The PDK used here is ASAP7 with modified .lib files: the timing, capacitance and power values were changed, while the .lef, .gds and wire RC files are unchanged. All results below are for the modified .lib, and differ from what the original PDK gives.

### src/rtl/fifo_pkg.sv
// Shared async-FIFO definitions: default address width, pointer type and Gray helpers.
package fifo_pkg;

  localparam int ADDRSIZE = 4;

  typedef logic [ADDRSIZE:0] ptr_t;

  function automatic ptr_t bin2gray(input ptr_t b);
    return (b >> 1) ^ b;
  endfunction

  function automatic ptr_t gray2bin(input ptr_t g);
    ptr_t b;
    b = '0;
    for (int i = 0; i < ADDRSIZE + 1; i++) b[i] = ^(g >> i);
    return b;
  endfunction

endpackage

### src/rtl/gray2bin_conv.sv
// Combinational Gray-to-binary converter, shared by the write-full and read-empty generators.
module gray2bin_conv #(
  parameter int W = 5
) (
  input  logic [W-1:0] gray,
  output logic [W-1:0] bin
);

  // Each binary bit is the XOR of all Gray bits at or above it.
  always_comb begin
    bin = '0;
    for (int i = 0; i < W; i++) bin[i] = ^(gray >> i);
  end

endmodule

### src/rtl/fifo_wptr_full.sv
// Write-domain pointer / full-flag generator for the async FIFO.
// Optional walmost_full output enabled by defining FIFO_ALMOST_FULL_EN.
module fifo_wptr_full
  import fifo_pkg::*;
#(
  parameter int ADDRSIZE     = fifo_pkg::ADDRSIZE,
  parameter int AFULL_THRESH = 12
) (
  input  logic                clk,
  input  logic                rst,
  input  logic                winc,
  input  logic [ADDRSIZE:0]   wq2_rptr,
  output logic                wen,
  output logic [ADDRSIZE-1:0] waddr,
  output logic [ADDRSIZE:0]   wptr,
  output logic                wfull,
  output logic [ADDRSIZE:0]   wcount,
`ifdef FIFO_ALMOST_FULL_EN
  output logic                walmost_full,
`endif
  output logic                woverflow
);

  if (AFULL_THRESH < 1 || AFULL_THRESH > (1 << ADDRSIZE)) begin : g_bad_thresh
    $error("fifo_wptr_full: AFULL_THRESH out of range 1..2**ADDRSIZE");
  end

  logic [ADDRSIZE:0] wbin, wbinnext, wgraynext, rbin_s, wcount_next, full_cmp;

  gray2bin_conv #(.W(ADDRSIZE + 1)) u_rptr_conv (
    .gray (wq2_rptr),
    .bin  (rbin_s)
  );

  assign wen         = winc & ~wfull;
  assign waddr       = wbin[ADDRSIZE-1:0];
  assign wbinnext    = wbin + {{ADDRSIZE{1'b0}}, wen};
  assign wgraynext   = (wbinnext >> 1) ^ wbinnext;
  assign wcount_next = wbinnext - rbin_s;
  // Full when write Gray equals read Gray with the top two bits inverted.
  assign full_cmp    = {~wq2_rptr[ADDRSIZE:ADDRSIZE-1], wq2_rptr[ADDRSIZE-2:0]};

  always_ff @(posedge clk or posedge rst) begin
    if (rst) begin
      wbin      <= '0;
      wptr      <= '0;
      wfull     <= 1'b0;
      wcount    <= '0;
      woverflow <= 1'b0;
    end else begin
      wbin      <= wbinnext;
      wptr      <= wgraynext;
      wfull     <= (wgraynext == full_cmp);
      wcount    <= wcount_next;
      woverflow <= woverflow | (winc & wfull);
    end
  end

`ifdef FIFO_ALMOST_FULL_EN
  always_ff @(posedge clk or posedge rst) begin
    if (rst) walmost_full <= 1'b0;
    else     walmost_full <= (int'(wcount_next) >= AFULL_THRESH);
  end
`endif

endmodule

### config.mk
export PLATFORM = asap7
export DESIGN_NAME = fifo_wptr_full
export DESIGN_NICKNAME = d
export VERILOG_FILES = /design/src/rtl/fifo_pkg.sv /design/src/rtl/gray2bin_conv.sv /design/src/rtl/fifo_wptr_full.sv
export SDC_FILE = /design/constraint.sdc
export NUM_CORES = 1
export LEC_CHECK = 0
export ABC_AREA = 0
export BC_NLDM_LIB_FILES = /design/modified/asap7sc7p5t_AO_RVT_FF_nldm_211120.lib /design/modified/asap7sc7p5t_INVBUF_RVT_FF_nldm_220122.lib /design/modified/asap7sc7p5t_OA_RVT_FF_nldm_211120.lib /design/modified/asap7sc7p5t_SIMPLE_RVT_FF_nldm_211120.lib /design/modified/asap7sc7p5t_SEQ_RVT_FF_nldm_220123.lib
export BUFFER_PORTS_ARGS = -buffer_cell BUFx4_ASAP7_75t_R
export CORE_MARGIN = 3
export CORE_UTILIZATION = 45
export CORNER = BC
export DETAILED_ROUTE_END_ITERATION = 10
export GPL_TIMING_DRIVEN = 0
export PLACE_DENSITY = 0.69
export SLEW_MARGIN = 10
export SYNTH_ARGS = -nofsm -noshare
export SYNTH_HDL_FRONTEND = slang
export SYNTH_SLANG_ARGS = --single-unit
### constraint.sdc
# times in ps, capacitances in fF
create_clock -name clk -period 750 [get_ports clk]
set_input_delay 150 -clock clk [delete_from_list [all_inputs] [get_ports clk]]
set_output_delay 150 -clock clk [all_outputs]
set_load 3 [all_outputs]
### asap7_excerpts/config.mk
# From asap7/config.mk (excerpt)
# A value set with ?= is a default, which the design's own settings replace.
export DONT_USE_CELLS          = *x1p*_ASAP7* *xp*_ASAP7*
export DONT_USE_CELLS          += SDF* ICG*
export PLACE_DENSITY ?= 0.60
export MIN_ROUTING_LAYER       ?= M2
export MIN_CLK_ROUTING_LAYER   ?= M4
export MAX_ROUTING_LAYER       ?= M7
### asap7_excerpts/tech.lef
# From asap7/lef/asap7_tech_1x_201209.lef (excerpt)
LAYER M2
  TYPE ROUTING ;
  DIRECTION HORIZONTAL ;
  WIDTH 0.018 ;
  PITCH 0.045 0.036 ;
END M2
LAYER M3
  TYPE ROUTING ;
  DIRECTION VERTICAL ;
  PITCH 0.036 ;
  WIDTH 0.018 ;
END M3
LAYER M4
  TYPE ROUTING ;
  DIRECTION HORIZONTAL ;
  PITCH 0.048 ;
  WIDTH 0.024 ;
END M4
LAYER M5
  TYPE ROUTING ;
  DIRECTION VERTICAL ;
  PITCH 0.048 ;
  WIDTH 0.024 ;
END M5
LAYER M6
  TYPE ROUTING ;
  DIRECTION HORIZONTAL ;
  PITCH 0.064 ;
  WIDTH 0.032 ;
END M6
LAYER M7
  TYPE ROUTING ;
  DIRECTION VERTICAL ;
  PITCH 0.064 ;
  WIDTH 0.032 ;
  TYPE ROUTING ;
  DIRECTION VERTICAL ;
END M7
# From asap7/lef/asap7sc7p5t_28_R_1x_220121a.lef (excerpt)
SITE asap7sc7p5t
  CLASS CORE ;
  SIZE 0.054 BY 0.270 ;
END asap7sc7p5t
### asap7_excerpts/setRC.tcl
# From asap7/setRC.tcl (excerpt)
# kohm/um and fF/um, for estimates until the routed wires are extracted.
set_layer_rc -layer M2 -resistance 4.62311E-02 -capacitance 1.84542E-01
set_layer_rc -layer M3 -resistance 3.63251E-02 -capacitance 1.53955E-01
set_layer_rc -layer M4 -resistance 2.03083E-02 -capacitance 1.89434E-01
set_layer_rc -layer M5 -resistance 1.93005E-02 -capacitance 1.71593E-01
set_layer_rc -layer M6 -resistance 1.18619E-02 -capacitance 1.76146E-01
set_layer_rc -layer M7 -resistance 1.25311E-02 -capacitance 1.47030E-01
set_wire_rc -signal -resistance 3.23151E-02 -capacitance 1.73323E-01
set_wire_rc -clock -resistance 5.13971E-02 -capacitance 1.44549E-01
### asap7_excerpts/modified/cells.lib
/* Modified .lib (not the original ASAP7 values) */
/* An excerpt, not the whole library; the values are the modified ones that the flow read. It holds,
   for a selection of cell families, the type with the most instances after synthesis of the first
   run. Some cells of the worst setup path after layout of the first run are included. Some of that
   path's arcs have their delay table, with only the index points near the path's slews and loads.
   Of an arc's conditions, only those that set its delay on the path are kept. Further tables are
   examples, with their first few index points only. All files have the units and conditions of the
   first. Everything else is left out. */
/* /design/modified/asap7sc7p5t_AO_RVT_FF_nldm_211120.lib (modified) */
library (asap7sc7p5t_AO_RVT_FF_nldm_211120) {
  delay_model : table_lookup;
  capacitive_load_unit (1,ff);
  leakage_power_unit : "1pW";
  time_unit : "1ps";
  voltage_unit : "1V";
  nom_voltage : 0.77;
  lu_table_template (delay_template_7x7_x1) {
    variable_1 : input_net_transition;
    variable_2 : total_output_net_capacitance;
  }
  cell (AOI21x1_ASAP7_75t_R) {
    area : 0.11664;
    leakage_power () {
      value : 43.628;
    }
    pin (Y) {
      direction : output;
      function : "(!A1 * !B) + (!A2 * !B)";
      max_capacitance : 23.04;
      timing () {
        related_pin : "A1";
        timing_sense : negative_unate;
        timing_type : combinational;
        cell_rise (delay_template_7x7_x1) {
          index_1 ("5, 10, 20");
          index_2 ("0.36, 0.72, 1.44");
          values ( \
            "7.34081, 8.61538, 11.0439", \
            "8.49727, 9.91419, 12.3847", \
            "10.0795, 11.711, 14.6238" \
          );
        }
      }
    }
    pin (A1) {
      direction : input;
      capacitance : 0.880251;
    }
    pin (A2) {
      direction : input;
      capacitance : 0.773737;
    }
    pin (B) {
      direction : input;
      capacitance : 0.88155;
    }
  }
}
/* /design/modified/asap7sc7p5t_INVBUF_RVT_FF_nldm_220122.lib (modified) */
library (asap7sc7p5t_INVBUF_RVT_FF_nldm_211120) {
  lu_table_template (delay_template_7x7_x1) {
    variable_1 : input_net_transition;
    variable_2 : total_output_net_capacitance;
  }
  power_lut_template (power_template_7x7_x1) {
    variable_1 : input_transition_time;
    variable_2 : total_output_net_capacitance;
  }
  cell (BUFx4_ASAP7_75t_R) {
    area : 0.10206;
    pin (Y) {
      direction : output;
      function : "A";
      max_capacitance : 184.32;
      timing () {
        related_pin : "A";
        timing_sense : positive_unate;
        timing_type : combinational;
        cell_fall (delay_template_7x7_x1) {
          index_1 ("5, 10");
          index_2 ("2.88, 5.76, 11.52");
          values ( \
            "18.9473, 21.5124, 25.7711", \
            "20.4529, 23.065, 27.3391" \
          );
        }
      }
    }
    pin (A) {
      direction : input;
      capacitance : 0.494671;
    }
  }
  cell (BUFx6f_ASAP7_75t_R) {
    area : 0.1458;
    leakage_power () {
      value : 133.074;
    }
    pin (Y) {
      direction : output;
      function : "A";
      max_capacitance : 184.32;
    }
    pin (A) {
      direction : input;
      capacitance : 1.13319;
    }
  }
  cell (INVx1_ASAP7_75t_R) {
    area : 0.04374;
    leakage_power () {
      value : 24.136;
    }
    pin (Y) {
      direction : output;
      function : "!A";
      max_capacitance : 46.08;
      timing () {
        related_pin : "A";
        timing_sense : negative_unate;
        timing_type : combinational;
        cell_fall (delay_template_7x7_x1) {
          index_1 ("20, 40, 80");
          index_2 ("1.44, 2.88");
          values ( \
            "11.6842, 16.5127", \
            "14.9692, 21.4984", \
            "19.0037, 27.6242" \
          );
        }
      }
      internal_power () {
        related_pin : "A";
        rise_power (power_template_7x7_x1) {
          index_1 ("5, 10, 20");
          index_2 ("0.72, 1.44");
          values ( \
            "0.226365, 0.233135", \
            "0.217951, 0.222025", \
            "0.22089, 0.222482" \
          );
        }
      }
    }
    pin (A) {
      direction : input;
      capacitance : 0.587996;
    }
  }
}
/* /design/modified/asap7sc7p5t_OA_RVT_FF_nldm_211120.lib (modified) */
library (asap7sc7p5t_OA_RVT_FF_nldm_211120) {
  lu_table_template (delay_template_7x7_x1) {
    variable_1 : input_net_transition;
    variable_2 : total_output_net_capacitance;
  }
  cell (OA21x2_ASAP7_75t_R) {
    area : 0.10206;
    leakage_power () {
      value : 56.8286;
    }
    pin (Y) {
      direction : output;
      function : "(A1 * B) + (A2 * B)";
      max_capacitance : 92.16;
      timing () {
        related_pin : "A1";
        timing_sense : positive_unate;
        timing_type : combinational;
        cell_rise (delay_template_7x7_x1) {
          index_1 ("5, 10, 20");
          index_2 ("1.44, 2.88, 5.76");
          values ( \
            "13.8865, 16.1333, 19.9819", \
            "15.184, 17.4314, 21.277", \
            "17.6718, 19.896, 23.7338" \
          );
        }
      }
    }
    pin (A1) {
      direction : input;
      capacitance : 0.60599;
    }
    pin (A2) {
      direction : input;
      capacitance : 0.63552;
    }
    pin (B) {
      direction : input;
      capacitance : 0.623595;
    }
  }
}
/* /design/modified/asap7sc7p5t_SIMPLE_RVT_FF_nldm_211120.lib (modified) */
library (asap7sc7p5t_SIMPLE_RVT_FF_nldm_250407) {
  lu_table_template (delay_template_7x7) {
    variable_1 : input_net_transition;
    variable_2 : total_output_net_capacitance;
  }
  power_lut_template (power_template_7x7) {
    variable_1 : input_transition_time;
    variable_2 : total_output_net_capacitance;
  }
  cell (AND2x2_ASAP7_75t_R) {
    area : 0.08748;
    cell_leakage_power : 43.867;
    leakage_power () {
      value : 43.867;
    }
    pin (Y) {
      direction : output;
      function : "(A * B)";
      max_capacitance : 92.16;
      timing () {
        related_pin : "A";
        timing_sense : positive_unate;
        timing_type : combinational;
        cell_rise (delay_template_7x7) {
          index_1 ("5, 10");
          index_2 ("1.44, 2.88");
          values ( \
            "11.7278, 13.736", \
            "12.5106, 14.5169" \
          );
        }
      }
    }
    pin (A) {
      direction : input;
      capacitance : 0.441111;
    }
    pin (B) {
      direction : input;
      capacitance : 0.450069;
    }
  }
  cell (FAx1_ASAP7_75t_R) {
    area : 0.20412;
    cell_leakage_power : 82.8951;
    leakage_power () {
      value : 82.8951;
    }
    pin (CON) {
      direction : output;
      function : "(!A * !B) + (!A * !CI) + (!B * !CI)";
      max_capacitance : 46.08;
      timing () {
        related_pin : "CI";
        timing_sense : negative_unate;
        timing_type : combinational;
        when : "(!A * B)";
        cell_rise (delay_template_7x7) {
          index_1 ("20, 40, 80");
          index_2 ("0.72, 1.44, 2.88");
          values ( \
            "25.5343, 31.0578, 41.8974", \
            "32.7134, 39.43, 50.9142", \
            "42.3857, 51.1943, 66.058" \
          );
        }
      }
    }
    pin (SN) {
      direction : output;
      function : "(A * B * !CI) + (A * !B * CI) + (!A * B * CI) + (!A * !B * !CI)";
      max_capacitance : 46.08;
    }
    pin (A) {
      direction : input;
      capacitance : 2.06371;
    }
    pin (B) {
      direction : input;
      capacitance : 2.2644;
    }
    pin (CI) {
      direction : input;
      capacitance : 1.6678;
    }
  }
  cell (NAND2x1_ASAP7_75t_R) {
    area : 0.08748;
    cell_leakage_power : 62.0694;
    leakage_power () {
      value : 62.0694;
    }
    pin (Y) {
      direction : output;
      function : "(!A) + (!B)";
      max_capacitance : 46.08;
      timing () {
        related_pin : "B";
        timing_sense : negative_unate;
        timing_type : combinational;
        cell_fall (delay_template_7x7) {
          index_1 ("20, 40");
          index_2 ("1.44, 2.88, 5.76");
          values ( \
            "7.96694, 11.059, 15.9802", \
            "9.82232, 13.9124, 20.2949" \
          );
        }
      }
    }
    pin (A) {
      direction : input;
      capacitance : 0.852394;
    }
    pin (B) {
      direction : input;
      capacitance : 0.853634;
    }
  }
  cell (NOR2x1_ASAP7_75t_R) {
    area : 0.08748;
    cell_leakage_power : 33.0285;
    leakage_power () {
      value : 33.0285;
    }
    pin (Y) {
      direction : output;
      function : "(!A * !B)";
      max_capacitance : 46.08;
      timing () {
        related_pin : "A";
        timing_sense : negative_unate;
        timing_type : combinational;
        cell_rise (delay_template_7x7) {
          index_1 ("5, 10, 20");
          index_2 ("0.72, 1.44, 2.88");
          values ( \
            "7.00172, 8.95111, 12.7639", \
            "8.25938, 10.271, 14.1028", \
            "9.87965, 12.278, 16.5358" \
          );
        }
      }
    }
    pin (A) {
      direction : input;
      capacitance : 0.926024;
    }
    pin (B) {
      direction : input;
      capacitance : 0.938561;
    }
  }
  cell (OR2x4_ASAP7_75t_R) {
    area : 0.11664;
    cell_leakage_power : 113.693;
    leakage_power () {
      value : 113.693;
    }
    pin (Y) {
      direction : output;
      function : "(A) + (B)";
      max_capacitance : 184.32;
      timing () {
        related_pin : "A";
        timing_sense : positive_unate;
        timing_type : combinational;
        cell_rise (delay_template_7x7) {
          index_1 ("5, 10");
          index_2 ("2.88, 5.76");
          values ( \
            "21.5656, 24.5769", \
            "23.3387, 26.3529" \
          );
        }
      }
    }
    pin (A) {
      direction : input;
      capacitance : 0.401111;
    }
    pin (B) {
      direction : input;
      capacitance : 0.400346;
    }
  }
  cell (TIEHIx1_ASAP7_75t_R) {
    area : 0.04374;
    cell_leakage_power : 0.743768;
    leakage_power () {
      value : 0.743768;
    }
    pin (H) {
      direction : output;
      function : "1";
    }
  }
  cell (XNOR2x1_ASAP7_75t_R) {
    area : 0.17496;
    pin (Y) {
      direction : output;
      function : "(A * B) + (!A * !B)";
      max_capacitance : 46.08;
      timing () {
        related_pin : "B";
        timing_sense : positive_unate;
        timing_type : combinational;
        when : "A";
        cell_fall (delay_template_7x7) {
          index_1 ("10, 20, 40");
          index_2 ("1.44, 2.88, 5.76");
          values ( \
            "23.1812, 27.7048, 36.2129", \
            "27.4234, 31.9492, 40.4867", \
            "33.584, 38.1585, 46.7447" \
          );
        }
      }
    }
    pin (A) {
      direction : input;
      capacitance : 1.63078;
    }
    pin (B) {
      direction : input;
      capacitance : 1.64826;
    }
  }
  cell (XNOR2x2_ASAP7_75t_R) {
    area : 0.16038;
    cell_leakage_power : 74.0952;
    leakage_power () {
      value : 74.0952;
    }
    pin (Y) {
      direction : output;
      function : "(A * B) + (!A * !B)";
      max_capacitance : 92.16;
      internal_power () {
        related_pin : "B";
        rise_power (power_template_7x7) {
          index_1 ("5, 10");
          index_2 ("1.44, 2.88, 5.76");
          values ( \
            "1.48626, 1.50972, 1.52962", \
            "1.47206, 1.49411, 1.51524" \
          );
        }
      }
    }
    pin (A) {
      direction : input;
      capacitance : 1.04977;
    }
    pin (B) {
      direction : input;
      capacitance : 0.98391;
    }
  }
}
/* /design/modified/asap7sc7p5t_SEQ_RVT_FF_nldm_220123.lib (modified) */
library (asap7sc7p5t_SEQ_RVT_FF_nldm_220123) {
  lu_table_template (delay_template_7x7) {
    variable_1 : input_net_transition;
    variable_2 : total_output_net_capacitance;
  }
  power_lut_template (passive_power_template_7x1) {
    variable_1 : input_transition_time;
  }
  cell (DFFASRHQNx1_ASAP7_75t_R) {
    area : 0.37908;
    leakage_power () {
      value : 106.776;
    }
    pin (QN) {
      direction : output;
      function : "IQN";
      max_capacitance : 46.08;
      timing () {
        related_pin : "CLK";
        timing_sense : non_unate;
        timing_type : rising_edge;
        cell_rise (delay_template_7x7) {
          index_1 ("5, 10");
          index_2 ("0.72, 1.44, 2.88");
          values ( \
            "47.6576, 52.2138, 59.734", \
            "49.6121, 54.1813, 61.7051" \
          );
        }
      }
    }
    pin (CLK) {
      direction : input;
      capacitance : 0.412585;
      internal_power () {
        when : "(!D * !RESETN * !SETN * !QN)";
        rise_power (passive_power_template_7x1) {
          index_1 ("5, 10");
          values ( \
            "0.357915, 0.352736" \
          );
        }
      }
    }
    pin (D) {
      direction : input;
      capacitance : 0.511212;
    }
    pin (RESETN) {
      direction : input;
      capacitance : 0.658385;
    }
    pin (SETN) {
      direction : input;
      capacitance : 0.954857;
    }
    ff (IQN,IQNN) {
      clear : "!SETN";
      clocked_on : "CLK";
      next_state : "!D";
      preset : "!RESETN";
    }
  }
}
# results with the modified .lib
* Cells and area after synthesis of the first run, for the excerpt's cell types
Instances and area:
- INVx1 | number 23, total area 1.006 µm²
- DFFASRHQNx1 | number 16, total area 6.065 µm²
- XNOR2x2 | number 12, total area 1.925 µm²
- OA21x2 | number 5, total area 0.510 µm²
- NOR2x1 | number 5, total area 0.437 µm²
- XNOR2x1 | number 4, total area 0.700 µm²
- NAND2x1 | number 4, total area 0.350 µm²
- FAx1 | number 2, total area 0.408 µm²
- AOI21x1 | number 2, total area 0.233 µm²
- OR2x4 | number 2, total area 0.233 µm²
- AND2x2 | number 2, total area 0.175 µm²
- BUFx6f | number 1, total area 0.146 µm²
- TIEHIx1 | number 1, total area 0.044 µm²
- other types (14) | number 16, total area 2.012 µm²
- total | number 95, total area 14.245 µm²

* Worst setup path after layout of the first run, arc by arc
Loads are pin plus wire capacitance. Wire resistance can move a delay away from a plain table lookup.
Start of the path: path type input-to-reg, arrival at the input port 150.0 ps
Arc by arc:
- BUFx4 | timing arc A->Y, edges fall->fall, input wire delay 0.1 ps, slew at the input 0.2 ps, load capacitance 3.82 fF, cell delay 18.2 ps
- XNOR2x1 | timing arc B->Y, edges fall->fall, input wire delay 0.2 ps, slew at the input 10.6 ps, load capacitance 2.49 fF, cell delay 26.6 ps
- XNOR2x1 | timing arc B->Y, edges fall->fall, input wire delay 0.3 ps, slew at the input 23.4 ps, load capacitance 3.03 fF, cell delay 33.4 ps
- XNOR2x2 | timing arc B->Y, edges fall->rise, input wire delay 0.2 ps, slew at the input 29.8 ps, load capacitance 3.48 fF, cell delay 41.8 ps
- XNOR2x1 | timing arc B->Y, edges rise->rise, input wire delay 0.2 ps, slew at the input 22.2 ps, load capacitance 2.70 fF, cell delay 29.8 ps
- NAND2x1 | timing arc B->Y, edges rise->fall, input wire delay 0.3 ps, slew at the input 32.8 ps, load capacitance 2.09 fF, cell delay 10.8 ps
- FAx1 | timing arc A->CON, edges fall->rise, input wire delay 0.1 ps, slew at the input 14.5 ps, load capacitance 2.11 fF, cell delay 33.7 ps
- INVx1 | timing arc A->Y, edges rise->fall, input wire delay 0.2 ps, slew at the input 58.0 ps, load capacitance 1.72 fF, cell delay 18.2 ps
- FAx1 | timing arc CI->CON, edges fall->rise, input wire delay 0.1 ps, slew at the input 23.9 ps, load capacitance 1.08 fF, cell delay 29.8 ps
- XNOR2x2 | timing arc A->Y, edges rise->fall, input wire delay 0.1 ps, slew at the input 43.6 ps, load capacitance 0.96 fF, cell delay 44.3 ps
- XNOR2x2 | timing arc B->Y, edges fall->rise, input wire delay 0.1 ps, slew at the input 11.3 ps, load capacitance 0.60 fF, cell delay 29.7 ps
End of the path: arrival time 468.1 ps, required time 764.1 ps, path slack 296.0 ps

# results with the modified .lib
==> flow_summary_export.csv, run 1 <==
group,metric,value,unit
worst_setup_path,reg2regPathDepth,10,
grt,overflow,0,
logic_synthesis,synth_top_cell_by_area,"DFFASRHQNx1",
flow_run,maxCapViolations,0,
floorplan,die_x,11.6,microns
logic_synthesis,syn-cell-area,14.2,sq um
clock_network,cts_made_buffers,3,
clock_network,htreeDepth,1,
finish,seqCellArea,6.07,sq um
finish,multi_input_area,6.91,sq um
min_path,whs_endpoint,"woverflow$_DFF_PP0_",
timing,layout_min_cycle_time,454,ps
drt,vias_per_cell,4.95,
floorplan,coreArea,28.5,sq um
worst_setup_path,worst_ep_required_time,764,ps
logic_synthesis,synth_top_cell_area_share,0.426,
drt,drtAntennaViolNets,0,
floorplan,rows,19,
drt,wl_per_cell,1.45,microns
grt,use_m2,0.0444,
logic_synthesis,yosysWarnings,1,
placed_design,dp_hpwl,230,microns
timing,post-route-period-util,0.605,
clock_network,clkTransAtPathRegs,18,ps
timing,fin_tns_setup,0,ps
floorplan,initial_utilization,0.499,
finish,syn2layout_area_growth,31.6,%
min_path,worstHoldStart,"woverflow$_DFF_PP0_",
clock_network,clock_sinks,16,
worst_setup_path,regToRegSetupSlack,418,ps
clock_network,postCtsSetupRepairBufs,0,
worst_setup_path,crit_start,"wq2_rptr[3]",
placed_design,post-place-ws,260,ps
floorplan,io_pins,25,
grt,grt_pass1_wl,414,microns
clock_network,clk_path_buf_depth,2,
floorplan,die_y,11.6,microns
timing,setup_viol,0,
pwr,p_leak,5.53,nW
timing,slew_violations,0,
drt,finalWirelength,253,microns
clock_network,cts_resized,0,
placed_design,portBuffers,23,
logic_synthesis,syn_inst,95,
clock_network,clk_latency,30,ps
drt,vias,866,
grt,track_usage,0.0239,
finish,drive_above_1_share,0.401,
clock_network,hold_buffers,0,
timing,fmax,2200,MHz
logic_synthesis,ys_seq_elements,16,
logic_synthesis,yosysSeqAreaShare,0.426,
grt,grt_pass1_vias,832,
worst_setup_path,crit_type,"primary input to flop",
grt,grtUsagem3,0.0471,
grt,use_m4,0.0184,
logic_synthesis,yosysUniqueCellTypes,27,
drt,dr.first_iter.drc_count,15,
floorplan,fp.dieArea,135,sq um
finish,fin_util,0.657,
outcome,status,"completed",
finish,num-fill-cells,153,
pwr,power.density,15000,nW/um^2
worst_setup_path,cp_max_fo,4,
min_path,holdPathStages,2,
min_path,hold_path_class,"flop to flop",
finish,diodes,0,
logic_synthesis,synth_area_per_cell,0.150,sq um
grt,grt_max_degree,17,
grt,top_usage_layer,"M3",
pwr,power.total,0.282,mW
drt,firstDrtPassIters,2,
worst_setup_path,reg2reg_from,"wfull$_DFF_PP0_",
timing,grt_setup_unrepaired,"false",
finish,final_nets,148,
drt,post-route-drc-count,0,
pwr,ir_worst_vdd,0.00695,V
placed_design,gp_congestion,0.450,
timing,hold_viol_final,0,
timing,setup_ws,296,ps
clock_network,cts_tree,"built",
timing,clock-skew-final,1.56,ps
timing,worst_slew_pin_slew,94.1,ps
worst_setup_path,cp-end-kind,"flop",
timing,slew_headroom,0.706,
worst_setup_path,cp.arrival,468,ps
worst_setup_path,cp-start-kind,"primary input",
worst_setup_path,timing.rr.end,"wcount[3]$_DFF_PP0_",
logic_synthesis,synth_area_leaders,"DFFASRHQNx1, XNOR2x2, INVx1",
clock_network,root_buffer,"BUFx2",
## metrics by stage
step / std cells / area, sq um / hold slack, ps
2_1_floorplan: 110 / 14.9 / 66.4
3_3_place_gp: 171 / 18.4 / 56.4
3_5_place_dp: 171 / 18.4 / 58.9
4_1_cts: 175 / 18.7 / 59.2
5_1_grt: 175 / 18.7 / 61.1
6_report: 175 / 18.7 / 58.2
## final cells by class
cell class | count | share of cell area
tie | 16 | 0.0373
tap | 38 | 0.0591
clock buffer | 4 | 0.0210
sequential | 16 | 0.323
inverter | 23 | 0.0537
buffer | 2 | 0.0117
timing repair buffer | 23 | 0.125
multi-input combinational | 53 | 0.369
## placed cells by master, fill, tap and decap left out
cell,count
OR3x1,1
BUFx6f,1
OR2x4,2
OR2x2,1
XNOR2x2,12
XOR2x2,2
AND2x2,2
BUFx8,1
BUFx4,23
AO211x2,1
TIEHIx1,16
AND5x1,1
FAx1,2
AO32x1,1
INVx1,23
AND3x1,1
AO21x1,2
OA21x2,5
OR5x1,1
BUFx2,4
AND4x1,1
NAND2x1,4
OAI21x1,1
NOR2x1,5
DFFASRHQNx1,16
OA31x2,1
XNOR2x1,4
NAND3x1,1
AOI21x1,2
## routing by layer
layer / share of wire / wire length [microns]
M2: 0.32 / 82
M3: 0.49 / 123
M4: 0.15 / 38
M5: 0.032 / 8
M6: 0 / 0
M7: 0 / 0
## flip-flops by register name, summed over array words and instances, names as in the netlist
| signal | flops |
|---|---|
| wfull | 1 |
| wptr | 4 |
| wbin | 5 |
| wcount | 5 |
| woverflow | 1 |
## kinds of logic (layout without fill, tap and decap cells)
group / count (synthesis) / after routing / share of synthesized area
other: 1 / 16 / 0.00307
AO/OA/AOI/OAI: 13 / 13 / 0.113
AND/OR/NAND/NOR: 20 / 20 / 0.137
XOR/XNOR: 18 / 18 / 0.207
buffers and inverters: 25 / 52 / 0.0860
flip-flops: 16 / 16 / 0.426
adder cells (fa/ha/maj): 2 / 2 / 0.0287
## critical path: stages
cell	delay (ps)
BUFx4	18
XNOR2x1	27
XNOR2x1	33
XNOR2x2	42
XNOR2x1	30
NAND2x1	11
FAx1	34
INVx1	18
FAx1	30
XNOR2x2	44
XNOR2x2	30
## power by group
part           leakage, nW  internal [mW]  switching, mW
logic                 4.33          0.116         0.0698
registers             1.06         0.0637        0.00925
clock network        0.144         0.0148        0.00858
total                 5.53          0.194         0.0876
## Yosys cell counts
cell type    number
NOR2x1            5
FAx1              2
AOI21x1           2
INVx1            23
OA21x2            5
OR2x4             2
DFFASRHQNx1      16
BUFx6f            1
OR5x1             1
NAND3x1           1
AO211x2           1
XNOR2x2          12
XOR2x2            2
OR3x1             1
AO32x1            1
AND3x1            1
AND2x2            2
TIEHIx1           1
BUFx2             1
AND4x1            1
NAND2x1           4
OR2x2             1
XNOR2x1           4
OAI21x1           1
AO21x1            2
AND5x1            1
OA31x2            1
## how the worst max path moves through the flow
stage               slack (ps)                   to  cells past startpoint
finish                     296  wcount[3]$_DFF_PP0_                     11
detailed placement         260  wcount[3]$_DFF_PP0_                     11
CTS                        294  wcount[3]$_DFF_PP0_                     11
global route               287  wcount[3]$_DFF_PP0_                     11
floorplan                  282  wcount[3]$_DFF_PP0_                     11
global placement           263  wcount[3]$_DFF_PP0_                     11
No activity file was read; power rests on OpenSTA's default activity.
==> run 2: changes to the inputs <==
ABC_AREA = 1   (was 0)
PLACE_DENSITY = 0.7   (was 0.69)
clock period = 410 ps   (was 750 ps; I/O delays follow)
# results with the modified .lib
==> run 2 against run 1 <==
First-iteration DRC count rose to 2.5 times the previous value. Critical path type unchanged. Sequential share of layout area down 8.5 points. Critical path depth up 1. Final cell count up 34%. Critical endpoint unchanged.
==> flow_summary_export.csv, run 2 <==
group,metric,value,unit
outcome,status,"completed",
finish,reg_top3,"wbin x5, wcount x5, wptr x4",
timing,hold_viol_final,0,
grt,grt_pass1_vias,1223,
worst_setup_path,cp_max_fo,4,
worst_setup_path,cp_slowest_stage_delay,32,ps
clock_network,postCtsSetupRepairBufs,0,
floorplan,coreArea,43.4,sq um
worst_setup_path,cp-start-kind,"primary input",
floorplan,rows,24,
logic_synthesis,synth.most_common_cell,"NAND2x1",
floorplan,io_pins,25,
pwr,power.density,21600,nW/um^2
pwr,share_seq_of_total_power,0.228,
drt,vias,1199,
worst_setup_path,cp-end-kind,"flop",
timing,worst_slew_pin_slew,100,ps
worst_setup_path,crit_cells,12,
grt,overflow,0,
logic_synthesis,synth_comb_area_leader,"simple AND/OR/NAND/NOR gates",
logic_synthesis,synth_top_cell_area_share,0.295,
logic_synthesis,yosysWarnings,1,
flow_run,maxCapViolations,0,
drt,finalWirelength,355,microns
drt,vias_per_cell,5.10,
logic_synthesis,async_flop_share,1.00,
pwr,combPwrFrac,0.691,
worst_setup_path,crit_top_cell,"INVx1",
finish,fin_util,0.586,
timing,hold_ws,56.9,ps
timing,clock-skew-final,2.09,ps
timing,fin_tns_setup,0,ps
grt,grt_max_degree,17,
floorplan,initial_utilization,0.473,
grt,grt_pass1_wl,589,microns
logic_synthesis,yosysUniqueCellTypes,23,
drt,post-route-drc-count,0,
worst_setup_path,crit_type,"primary input to flop",
finish,final_nets,198,
worst_setup_path,worst_ep_required_time,426,ps
pwr,switching_share,0.407,
floorplan,die_y,12.8,microns
timing,layout_min_cycle_time,291,ps
clock_network,clk_latency,31,ps
clock_network,cts_tree,"built",
finish,final_area,25.4,sq um
worst_setup_path,reg2regPathDepth,11,
drt,dr.first_iter.drc_count,38,
worst_setup_path,cp.arrival,306,ps
placed_design,dp_hpwl,318,microns
drt,drtAntennaViolNets,0,
finish,syn2layout_area_growth,23.8,%
floorplan,die_x,12.8,microns
logic_synthesis,syn-cell-area,20.5,sq um
clock_network,cts_made_buffers,3,
clock_network,clk_path_buf_depth,2,
worst_setup_path,path_cells,"BUFx4, XNOR2x2, INVx1, AO21x1, NAND2x1, NAND2x2, FAx1, INVx1, FAx1, INVx1, AND3x1, NOR2x2",
min_path,hold_path_class,"flop to flop",
drt,wl_m2,133,microns
timing,setup_viol,0,
clock_network,clkTransAtPathRegs,20,ps
placed_design,post-place-ws,82.7,ps
logic_synthesis,synth-xor-area-share,0.0163,
grt,track_usage,0.0279,
timing,setup_ws,119,ps
pwr,p_int,0.326,mW
clock_network,htreeDepth,1,
timing,post-route-period-util,0.709,
floorplan,fp.dieArea,163,sq um
finish,final_common_cell,"NAND2x1",
logic_synthesis,synthFlopType,"DFFASRHQNx1",
pwr,ir_worst_vdd,0.00326,V
worst_setup_path,path_buf_inv,4,
timing,slew_headroom,0.688,
logic_synthesis,synthSimpleGateAreaFrac,0.532,
min_path,holdPathStages,2,
clock_network,root_buffer,"BUFx2",
placed_design,portBuffers,24,
finish,num-fill-cells,244,
finish,layout_common_cells,"NAND2x1, INVx1, BUFx4",
drt,wl_m3,173,microns
logic_synthesis,synth_area_leaders,"DFFASRHQNx1, NAND3x1, NAND2x1",
logic_synthesis,ys_seq_elements,16,
drt,firstDrtPassIters,4,
logic_synthesis,synth_commonest_cells,"NAND2x1, INVx1, NAND3x1",
finish,drive_above_1_share,0.369,
clock_network,clock_sinks,16,
placed_design,placed_area,25.0,sq um
pwr,clockPowerShare,0.081,
logic_synthesis,yosys.area_share.adder,0.0199,
worst_setup_path,critPathSlowestCell,"FAx1",
pwr,p_sw,0.223,mW
timing,fmax,3440,MHz
worst_setup_path,cpLargestDelayFamily,"buffers and inverters",
finish,diodes,0,
placed_design,gp_congestion,0.489,
pwr,p_leak,10.7,nW
timing,slew_violations,0,
logic_synthesis,syn_inst,144,
clock_network,hold_buffers,0,
logic_synthesis,synth_area_per_cell,0.143,sq um
logic_synthesis,synth_top_cell_by_area,"DFFASRHQNx1",
timing,grt_setup_unrepaired,"false",
clock_network,cts_resized,0,
drt,wl_per_cell,1.51,microns
logic_synthesis,yosysSeqAreaShare,0.295,
drt,wl_m4,35,microns
logic_synthesis,synth_compound_area_frac,0.0256,
run 2: kinds of logic after synthesis:
logic type	count (synthesis)
simple gates	84
buf+inv	34
other cells	1
flops	16
xor+xnor	2
fa+ha+maj	2
compound gates	5
run 2: final timing paths:
| path | startpoint | endpoint | slack, ps |
|---|---|---|---|
| max | wq2_rptr[1] | wcount[3]$_DFF_PP0_ | 119 |
| min | woverflow$_DFF_PP0_ | woverflow$_DFF_PP0_ | 57 |
| max reg2reg | wfull$_DFF_PP0_ | wcount[3]$_DFF_PP0_ | 130 |
| min reg2reg | woverflow$_DFF_PP0_ | woverflow$_DFF_PP0_ | 57 |
| max in group asynchronous | rst | wbin[4]$_DFF_PP0_ | 323 |
| min in group asynchronous | rst | wcount[0]$_DFF_PP0_ | 69 |
run 2: routing by layer:
metal / GRT usage / up-vias / share of wire
M1: - / 487 / -
M5: 0.00934 / 0 / 0.034
M7: 0 / - / 0
M4: 0.0191 / 15 / 0.099
M6: 0 / 0 / 0
M2: 0.0526 / 656 / 0.37
M3: 0.0553 / 41 / 0.49
run 2: layout make-up:
type / instances / area (sq um) / area share
Tap cell: 48 / 1.40 / 0.0550
Buffer: 3 / 0.671 / 0.0264
Multi-Input combinational cell: 93 / 12.2 / 0.479
Timing Repair Buffer: 24 / 2.45 / 0.0963
Inverter: 31 / 1.57 / 0.0619
Tie cell: 16 / 0.700 / 0.0275
Clock buffer: 4 / 0.394 / 0.0155
Sequential cell: 16 / 6.07 / 0.238
run 2: power groups by stage:
stage,logic (mW),registers [mW],clock network (mW)
after floorplan,0.296,0.126,0
after global placement,0.381,0.127,0
after detailed placement,0.385,0.127,0
after CTS,0.386,0.126,0.0452
after global routing,0.399,0.127,0.0468
final,0.379,0.125,0.0445
run 2: worst register-to-register path, stage by stage (launching register included):
cell,delay [ps]
DFFASRHQNx1,75
NAND2x2,23
NAND2x1,12
AND2x2,15
INVx1,11
NAND2x2,7
FAx1,33
INVx1,23
FAx1,28
INVx1,15
AND3x1,15
NOR2x2,6
run 2: stage by stage:
| step | cells | power, mW |
|---|---|---|
| after floorplan | 159 | 0.422 |
| after global placement | 231 | 0.508 |
| after detailed placement | 231 | 0.513 |
| after CTS | 235 | 0.557 |
| after global routing | 235 | 0.573 |
| final | 235 | 0.549 |
==> run 3: changes to the inputs <==
clock period = 250 ps   (was 410 ps; I/O delays follow)
# results with the modified .lib
==> run 3 against run 2 <==
The flow now finishes with violations (negative setup slack). Flip-flop and latch count is the same. Combinational power grew 77%. Via count grew 0.75%. Core utilization grew 3.0 points. Worst setup slack lost 120 ps. Register-to-register slack lost 130 ps. Final cell count grew 4.3%. Highest routed layer unchanged. Die area is the same. Non-clock buffer count grew 10. Clock skew grew 0.85 ps. Critical path depth shrank 1. Clock-buffer cell count is the same. Largest cell class unchanged. Critical endpoint unchanged.
==> flow_summary_export.csv, run 3 (same netlist as run 2, synthesis figures left out) <==
group,metric,value,unit
outcome,status,"finished with violations",
outcome,violations,"negative setup slack",
grt,grt_pass1_wl,628,microns
timing,hold_viol_final,0,
worst_setup_path,cp.arrival,270,ps
worst_setup_path,worst_ep_required_time,266,ps
clock_network,clkTransAtPathRegs,21,ps
timing,slew_violations,0,
clock_network,root_buffer,"BUFx2",
floorplan,rows,24,
placed_design,dp_hpwl,314,microns
floorplan,initial_utilization,0.473,
placed_design,post-place-ws,-43.2,ps
drt,vias_per_cell,4.93,
finish,reg_top3,"wbin x5, wcount x5, wptr x4",
timing,layout_min_cycle_time,254,ps
placed_design,dp_cells,231,
worst_setup_path,cp-end-kind,"flop",
timing,grt_setup_unrepaired,"true",
drt,vias,1208,
finish,final_nets,208,
clock_network,htreeDepth,1,
finish,final_common_cell,"NAND2x1",
floorplan,die_x,12.8,microns
floorplan,die_y,12.8,microns
drt,finalWirelength,368,microns
clock_network,cts_tree,"built",
pwr,power.density,35300,nW/um^2
pwr,p_leak,11.5,nW
timing,post-route-period-util,1.02,
drt,firstDrtPassIters,4,
min_path,hold_path_class,"primary input to flop",
clock_network,clk_latency,32,ps
floorplan,fp.dieArea,163,sq um
grt,grt_max_degree,17,
timing,setup_viol,1,
floorplan,coreArea,43.4,sq um
finish,seqCellArea,6.07,sq um
finish,diodes,0,
grt,overflow,0,
grt,track_usage,0.0301,
drt,dr.first_iter.drc_count,24,
placed_design,gp_congestion,0.490,
clock_network,clk_path_buf_depth,2,
finish,num-fill-cells,227,
grt,grt_pass1_vias,1256,
worst_setup_path,crit_type,"flop to flop",
flow_run,maxCapViolations,0,
pwr,ir_worst_vdd,0.00448,V
worst_setup_path,cp-start-kind,"flop",
timing,worst_slew_pin_slew,102,ps
placed_design,portBuffers,24,
worst_setup_path,cp_max_fo,4,
clock_network,cts_made_buffers,3,
timing,slew_headroom,0.682,
finish,syn2layout_area_growth,30.1,%
finish,layout_common_cells,"NAND2x1, BUFx4, INVx1",
finish,fin_util,0.616,
finish,final_cells,245,
timing,setup_ws,-4.02,ps
drt,wl_per_cell,1.50,microns
timing,fmax,3940,MHz
timing,clock-skew-final,2.93,ps
clock_network,clock_sinks,16,
drt,post-route-drc-count,0,
finish,multi_input_area,12.5,sq um
finish,drive_above_1_share,0.426,
drt,drtAntennaViolNets,0,
floorplan,io_pins,25,
run 3: changes by cell type in the layout (fill, tap and decap cells not counted), sizes merged:
cell / change
BUF: +10
run 3: layout make-up:
| cell class | instances | area share |
|---|---|---|
| clock buffers | 4 | 0.0147 |
| flip-flops and latches | 16 | 0.227 |
| plain buffers | 3 | 0.0229 |
| inverters | 31 | 0.0633 |
| multi-input cells | 93 | 0.467 |
| well taps | 48 | 0.0524 |
| repair buffers | 34 | 0.127 |
| tie cells | 16 | 0.0262 |
run 3: worst paths after layout:
| check | slack [ps] | end | from | cells after the start |
|---|---|---|---|---|
| setup / recovery | -4 | wcount[3]$_DFF_PP0_ | wfull$_DFF_PP0_ | 11 |
| setup reg to reg | -4 | wcount[3]$_DFF_PP0_ | wfull$_DFF_PP0_ | 11 |
| hold / removal | 34 | wfull$_DFF_PP0_ | wq2_rptr[3] | 4 |
| min in group asynchronous | 36 | wbin[0]$_DFF_PP0_ | rst | 2 |
| max in group asynchronous | 194 | wcount[4]$_DFF_PP0_ | rst | 2 |
| hold reg to reg | 58 | woverflow$_DFF_PP0_ | woverflow$_DFF_PP0_ | 2 |
run 3: routing by layer:
metal	track usage	routed length [microns]	part of all wire	vias up
M3	0.0627	190	0.52	40
M1	-	-	-	507
M4	0.0184	38	0.10	16
M7	0	0	0	-
M5	0.00885	13	0.035	0
M6	0	0	0	0
M2	0.0563	126	0.34	645
run 3: worst max-delay path, cell delays in order, from the launching register on:
cell and delay (ps):
DFFASRHQNx1 66, NAND2x2 19, NAND2x2 8, AND2x4 13, INVx3 6, NAND2x2 6
FAx1 32, INVx1 21, FAx1 28, INVx1 16, AND3x1 15, NOR2x2 6
run 3: power by group:
part / total [mW] / switching, mW / internal [mW]
Clock: 0.0732 / 0.0289 / 0.0444
Sequential: 0.202 / 0.0235 / 0.179
Combinational: 0.669 / 0.323 / 0.346
Total: 0.944 / 0.376 / 0.569
run 3: per-stage QoR:
step                hold slack [ps]  setup TNS [ps]  total power, mW  cell area (sq um)
detailed placement             56.9            -104            0.843               25.1
CTS                            33.4           -3.08            0.951               26.6
global placement               56.5           -97.7            0.836               25.1
floorplan                      49.0           -10.7            0.694               21.3
finish                         33.6           -4.02            0.944               26.7
global route                   32.2           -28.0            0.987               26.7
run 3: what timing repair did:
item | CTS | global route
cloned | 0 | 0
pin swaps | 8 | 1
setup endpoints to repair | 3 | 3
hold buffers | 0 | 0
setup buffers | 8 | 2
resized for setup | 12 | 0
